$ cat config.mk
export PLATFORM = asap7
export DESIGN_NAME = tdm_demux4
export DESIGN_NICKNAME = d
export VERILOG_FILES = /design/src/rtl/tdm_demux4.sv
export SDC_FILE = /design/constraint.sdc
export NUM_CORES = 1
export LEC_CHECK = 0
export BUFFER_PORTS_ARGS = -buffer_cell BUFx2_ASAP7_75t_R
export CAP_MARGIN = 15
export CORE_MARGIN = 2
export CORE_UTILIZATION = 25
export CORNER = TC
export DETAILED_ROUTE_END_ITERATION = 8
export HOLD_SLACK_MARGIN = 2.0
export PLACE_DENSITY_LB_ADDON = 0.12
export SETUP_SLACK_MARGIN = 15.0
export SLEW_MARGIN = 25
export SYNTH_ARGS = -nofsm -noshare
export SYNTH_HDL_FRONTEND = slang
export SYNTH_SLANG_ARGS = --single-unit
$ cat constraint.sdc
# times in ps, capacitances in fF
create_clock -name clk -period 200 [get_ports clk]
set_clock_uncertainty 10 [all_clocks]
set_input_delay 20 -clock clk [delete_from_list [all_inputs] [get_ports clk]]
set_output_delay 20 -clock clk [all_outputs]
set_load 1 [all_outputs]
$ cat src/rtl/tdm_demux4.sv
// Serial TDM demultiplexer: reassembles 4-slot frames from a 1-bit stream into a parallel word.
// Optional DEMUX_PARITY_EN adds a fifth even-parity slot and drives par_err.
module tdm_demux4 (
  input  logic       clk,
  input  logic       rst,
  input  logic       din,
  input  logic       din_valid,
  input  logic       sync,
  output logic [3:0] q,
  output logic       q_valid,
`ifdef DEMUX_PARITY_EN
  output logic [2:0] slot,
`else
  output logic [1:0] slot,
`endif
  output logic       frame_err,
  output logic       par_err
);

`ifdef DEMUX_PARITY_EN
  localparam int SW = 3;
  localparam logic [SW-1:0] LAST_SLOT = 3'd4;
`else
  localparam int SW = 2;
  localparam logic [SW-1:0] LAST_SLOT = 2'd3;
`endif

  typedef enum logic {HUNT, RUN} state_t;

  state_t          state, state_n;
  logic [SW-1:0]   slot_n;
  logic [3:0]      shadow, shadow_n;
  logic [3:0]      word, word_n;
  logic [3:0]      q_n;
  logic            pend_ok, pend_ok_n;
  logic            q_valid_n, frame_err_n;
`ifdef DEMUX_PARITY_EN
  logic            pend_par, pend_par_n;
`endif

  // A completed frame is parked in word/pend_ok for one cycle so q and the
  // pulses land one clock after the last-slot edge, leaving shadow free for
  // a back-to-back slot-0 capture on that same edge.
  always_comb begin
    state_n     = state;
    slot_n      = slot;
    shadow_n    = shadow;
    word_n      = word;
    pend_ok_n   = 1'b0;
    frame_err_n = 1'b0;
    q_valid_n   = pend_ok;
    q_n         = pend_ok ? word : q;
`ifdef DEMUX_PARITY_EN
    pend_par_n  = 1'b0;
`endif
    if (din_valid) begin
      if (state == HUNT) begin
        if (sync) begin
          shadow_n[0] = din;
          slot_n      = SW'(1);
          state_n     = RUN;
        end
      end else if (sync && (slot != '0)) begin
        // Misaligned sync: drop the partial frame and realign on this bit.
        frame_err_n = 1'b1;
        shadow_n[0] = din;
        slot_n      = SW'(1);
      end else if (slot == LAST_SLOT) begin
        slot_n = '0;
`ifdef DEMUX_PARITY_EN
        if ((^shadow) == din) begin
          word_n    = shadow;
          pend_ok_n = 1'b1;
        end else begin
          pend_par_n = 1'b1;
        end
`else
        shadow_n[3] = din;
        word_n      = shadow_n;
        pend_ok_n   = 1'b1;
`endif
      end else begin
        shadow_n[slot[1:0]] = din;
        slot_n              = slot + SW'(1);
      end
    end
  end

  always_ff @(posedge clk or posedge rst) begin
    if (rst) begin
      state     <= HUNT;
      slot      <= '0;
      shadow    <= '0;
      word      <= '0;
      pend_ok   <= 1'b0;
      q         <= '0;
      q_valid   <= 1'b0;
      frame_err <= 1'b0;
    end else begin
      state     <= state_n;
      slot      <= slot_n;
      shadow    <= shadow_n;
      word      <= word_n;
      pend_ok   <= pend_ok_n;
      q         <= q_n;
      q_valid   <= q_valid_n;
      frame_err <= frame_err_n;
    end
  end

`ifdef DEMUX_PARITY_EN
  always_ff @(posedge clk or posedge rst) begin
    if (rst) begin
      pend_par <= 1'b0;
      par_err  <= 1'b0;
    end else begin
      pend_par <= pend_par_n;
      par_err  <= pend_par;
    end
  end
`else
  assign par_err = 1'b0;
`endif

endmodule

; ---- Yosys cells after proc, flatten, opt, wreduce, memory -nomap -nowiden
; Cells that the tools add are included.
[classes]
eq_ne = 2
bitwise_logic = 2
reduce_logical = 9
addsub = 1
muxes = 21
magnitude_cmp = 2
[ops]
columns = cell, n
row1 = $mux 1, 15
row2 = $mux 2, 4
row3 = $reduce_and 4->1, 2
row4 = $reduce_and 3->1, 2
row5 = $bwmux 4, 1
row6 = $reduce_bool 2->1, 2
row7 = $lt 2x3->1 const B, 1
row8 = $ne 3x3->1 const B, 1
row9 = $add 2x1->2 const B, 1
row10 = $demux 1 s2, 1
row11 = $eq 2x2->1 const B, 1
row12 = $ge 2x1->1 const B, 1
row13 = $logic_and 1x1->1, 2
row14 = $not 1->1, 2
row15 = $reduce_and 2->1, 1
[word_totals]
output_inout_bits = 9
ff_bits = 18
in_bits = 5
elab_cells = 47

; ---- Depth between registers and ports, before layout
[depth]
word_depth = 8
ltp_mapped = 5
ltp_nobuf = 4

; ---- Worst setup path before layout
; Ideal clock, no wire load.
[synth_timing]
kind = register to register
start = register slot[0]
end = register word[0]
setup_ps = 24.4
t_required_ps = 165.6
path_slack_ps = -12.0
path_buffers = 1
period_less_slack_ps = 212.0
stages_incl_launch_ff = 5
arrival_ps = 177.6
cell_sequence = DFFASRHQNx1 -> OR5x1 -> BUFx3 -> AND2x2 -> AOI21x1
[synth_via]
elab_chain_len = 4
word_cells_on_any_way = 5
cone_classes = eq/ne (1) / bitwise (1) / reduce/logical (3)
[synth_rtl]
columns = item, line
row1 = "start, declared", 14  ; output logic [1:0] slot,
row2 = "start signal, assigned", 101  ; slot <= slot_n;
row3 = $reduce_bool 2->1, 63  ; end else if (sync && (slot != '0)) begin
row4 = $logic_and 1x1->1, 63
row5 = $not 1->1 (no line), -
row6 = $reduce_and 4->1 (no line) (*), -
row7 = "end signal, assigned", 103  ; word <= word_n;
row8 = "end, declared", 33  ; logic [3:0] word, word_n;
; Every way passes the cells marked *; elsewhere a longest branch is shown, timed or not.
; A chain may end at the register's enable or synchronous reset.

; ---- Final worst setup path
[layout_timing]
start = register slot[0]
end = register shadow[2]
[layout_via]
elab_chain_len = 5
word_cells_on_any_way = 12
cone_classes = order compare (2) / eq/ne (1) / mux (3) / bitwise (2) / reduce/logical (4)
[layout_rtl]
columns = item, line
row1 = $lt 2x3->1 (implied by the code) / $ge 2x1->1 (equally long branches), 83  ; shadow_n[slot[1:0]] = din;
row2 = $logic_and 1x1->1 (implied by the code), 83
row3 = $mux 1 (implied by the code), 83
row4 = $demux 1 s2, 83
row5 = $bwmux 4, 83
row6 = "end signal, assigned", 102  ; shadow <= shadow_n;
row7 = "end, declared", 32  ; logic [3:0] shadow, shadow_n;
; Parallel ways exist; a longest one is shown, timed or not.

==> results.json <==
{
  "p_total_mw": 0.299,
  "ys_seq_elements": 17,
  "combinationalPowerShare_pct": 32.3,
  "hold_class": "input port to flip-flop",
  "status": "finished, violations left",
  "power_density_mw_per_mm2": 19700,
  "synth_cell_type_count": 18,
  "setup_violations": 8,
  "core_area_sq_um": 40.6,
  "row_count": 23,
  "gp_congestion": 0.490,
  "p_int_mw": 0.211,
  "crit_family": "simple AND/OR/NAND/NOR gates",
  "rsz0062_at_grt": "yes",
  "grt-ovfl-total": 0,
  "fillers": 216,
  "cts_buffer_depth": 2,
  "grt_pass1_vias": 734,
  "wl_um": 195,
  "grt_max_degree": 18,
  "path_cells": "BUFx3 > INVx2 > OR5x1 > NAND2x1 > OA21x2",
  "drive_gt1_share_pct": 40.7,
  "route.detailed.drc": 0,
  "drtIter0Drc": 6,
  "port_buffers": 12,
  "fp.dieH_um": 10.6,
  "vdd.ir_drop.worst_mv": 3.73,
  "min_period_ps": 209,
  "area_delta_synth_final_pct": 38.2,
  "netlist.area_leader.share_pct": 58.7,
  "initial_core_util_pct": 27.1,
  "critPathKind": "flip-flop to flip-flop",
  "postRouteAntennaNets": 0,
  "whs_ps": 6.65,
  "r2r_slack_ps": -9,
  "cts_tree": "built",
  "worst_pin_slew_ps": 145,
  "synthTopCellsByCount": "DFFASRHQNx1, NAND2x1, INVx1, OA21x2, AND2x2",
  "h-tree-depth": 1,
  "ys_warn_count": 1,
  "netlist_area_sq_um": 11.0,
  "dp_slack_ps": -25.5,
  "synthCells": 71,
  "via_per_inst": 4.59,
  "switching_share_pct": 29.5,
  "die_w_um": 10.6,
  "max_stage_delay_ps": 63,
  "p_leak_nw": 9.99,
  "min_period_over_period_pct": 105,
  "insertion_delay_ps": 44,
  "power_frac_seq_pct": 50.8,
  "yosysTopAreaCell": "DFFASRHQNx1",
  "worstSetupStartpointType": "flip-flop",
  "synthArstFlopShare_pct": 100,
  "slowest_stage": "DFFASRHQNx1",
  "cp_num_buf_inv": 2,
  "track_usage_pct": 2.34,
  "setup_slack_ps": -9.15,
  "die-area_sq_um": 113,
  "slew_violations": 0,
  "dr.pass1.iters": 2,
  "max_slew_margin_pct": 54.7,
  "hold_viol": 0,
  "yosysSeqAreaShare_pct": 58.7,
  "hpwl_um": 151,
  "fmax_ghz": 4.78,
  "crit_path_end_kind": "flip-flop",
  "required_ps": 221,
  "tns_ps": -45.9,
  "crit_fanout": 4,
  "ys.flop_type": "DFFASRHQNx1",
  "cap_viol_max_count": 0,
  "avgRoutedWirePerCell_um": 1.23,
  "cts_made_buffers": 3,
  "cp.arrival_ps": 230,
  "clk_pin_slew_ps": 29,
  "power.share.clock_pct": 17.0,
  "antenna_cells": 0,
  "violations": "negative setup slack",
  "root_buffer": "BUFx2",
  "num_io_pins": 14,
  "synth_area_leaders": "DFFASRHQNx1, NAND2x1, OA21x2",
  "grt_first_pass_wirelength_um": 336,
  "numClockSinks": 17,
  "synth.most_common_cell": "DFFASRHQNx1",
  "avgSynthCellArea_sq_um": 0.155,
  "final_nets": 119,
  "p_sw_mw": 0.0883,
  "vias": 730
}
==> metrics by stage <==
step / area (sq um) / std cells / utilization [%]
2_1_floorplan: 11.7 / 87 / -
3_3_place_gp: 14.2 / 148 / 34.9
3_5_place_dp: 14.2 / 148 / 34.9
4_1_cts: 15.1 / 158 / 37.2
5_1_grt: 15.2 / 159 / 37.4
6_report: 15.2 / 159 / 37.4
==> per-layer routing <==
metal | global-route usage, % | wire length (um) | vias up
M4 | 1.58 | 20 | 7
M5 | 0.963 | 5 | 0
M6 | 0 | 0 | 0
M1 | - | - | 291
M2 | 4.53 | 76 | 407
M3 | 4.40 | 92 | 25
M7 | 0 | 0 | -
==> logic make-up after synthesis <==
kind of cell           after synthesis  synth area share (%)
AOI/OAI and AO/OA                   15                  13.9
DFF                                 17                  58.7
other                                2                 0.797
buffers and inverters               15                  7.30
and+or+nand+nor                     22                  19.3
==> timing repair <==
action | 4_1_cts | 5_1_grt
gates resized for setup | 4 | 1
setup endpoints to repair | 11 | 12
pin swaps | 4 | 4
hold buffers | 3 | 1
setup buffers | 3 | 0
hold endpoints to repair | 22 | 1
==> power groups by stage <==
stage / combinational, mW / clock, mW / sequential [mW]
after floorplan: 0.0657 / 0 / 0.155
after global placement: 0.0928 / 0 / 0.156
after detailed placement: 0.0933 / 0 / 0.156
after CTS: 0.0980 / 0.0527 / 0.152
after global routing: 0.103 / 0.0558 / 0.154
final: 0.0965 / 0.0507 / 0.152
==> tightest hold or removal path, stage by stage <==
cell and delay (ps):
BUFx2 15, BUFx2 21, OA21x2 24
==> path summary, 6_finish.rpt <==
path / cells after the start / endpoint / startpoint
max in group asynchronous: 3 / shadow[1]$_DFFE_PP0P_ / rst
worst min register to register: 1 / word[1]$_DFFE_PP0P_ / shadow[1]$_DFFE_PP0P_
worst max register to register: 5 / shadow[2]$_DFFE_PP0P_ / slot[0]$_DFFE_PP0P_
worst max-delay path: 5 / shadow[2]$_DFFE_PP0P_ / slot[0]$_DFFE_PP0P_
min in group asynchronous: 3 / q[2]$_DFFE_PP0P_ / rst
worst min-delay path: 3 / shadow[2]$_DFFE_PP0P_ / din
==> state kept, by name (all words and copies together) (netlist names) <==
name / count
state: 1
pend_ok: 1
word: 4
shadow: 3
q_valid: 1
q: 4
frame_err: 1
slot: 2
==> placed cells by master, fill, tap and decap left out <==
cell type and count:
TIEHIx1 17, NAND2x1 11, BUFx3 8, DFFASRHQNx1 17, BUFx6f 2, OR5x1 3
OA21x2 9, AND2x2 4, BUFx2 18, OR3x1 1, INVx2 4, INVx1 8
TIELOx1 1, INVx3 1, AO21x1 3, OR4x1 1, NAND3x1 1, AOI21x1 3
AND4x1 1
==> layout make-up <==
class	instances	area, sq um	area share [%]
Multi-Input combinational cell	37	3.65	24.0
Inverter	13	0.656	4.32
Sequential cell	17	6.44	42.5
Tap cell	46	1.34	8.84
Clock buffer	4	0.292	1.92
Tie cell	18	0.787	5.19
Timing Repair Buffer	24	2.01	13.3
Power figures use the tool's default switching activity.
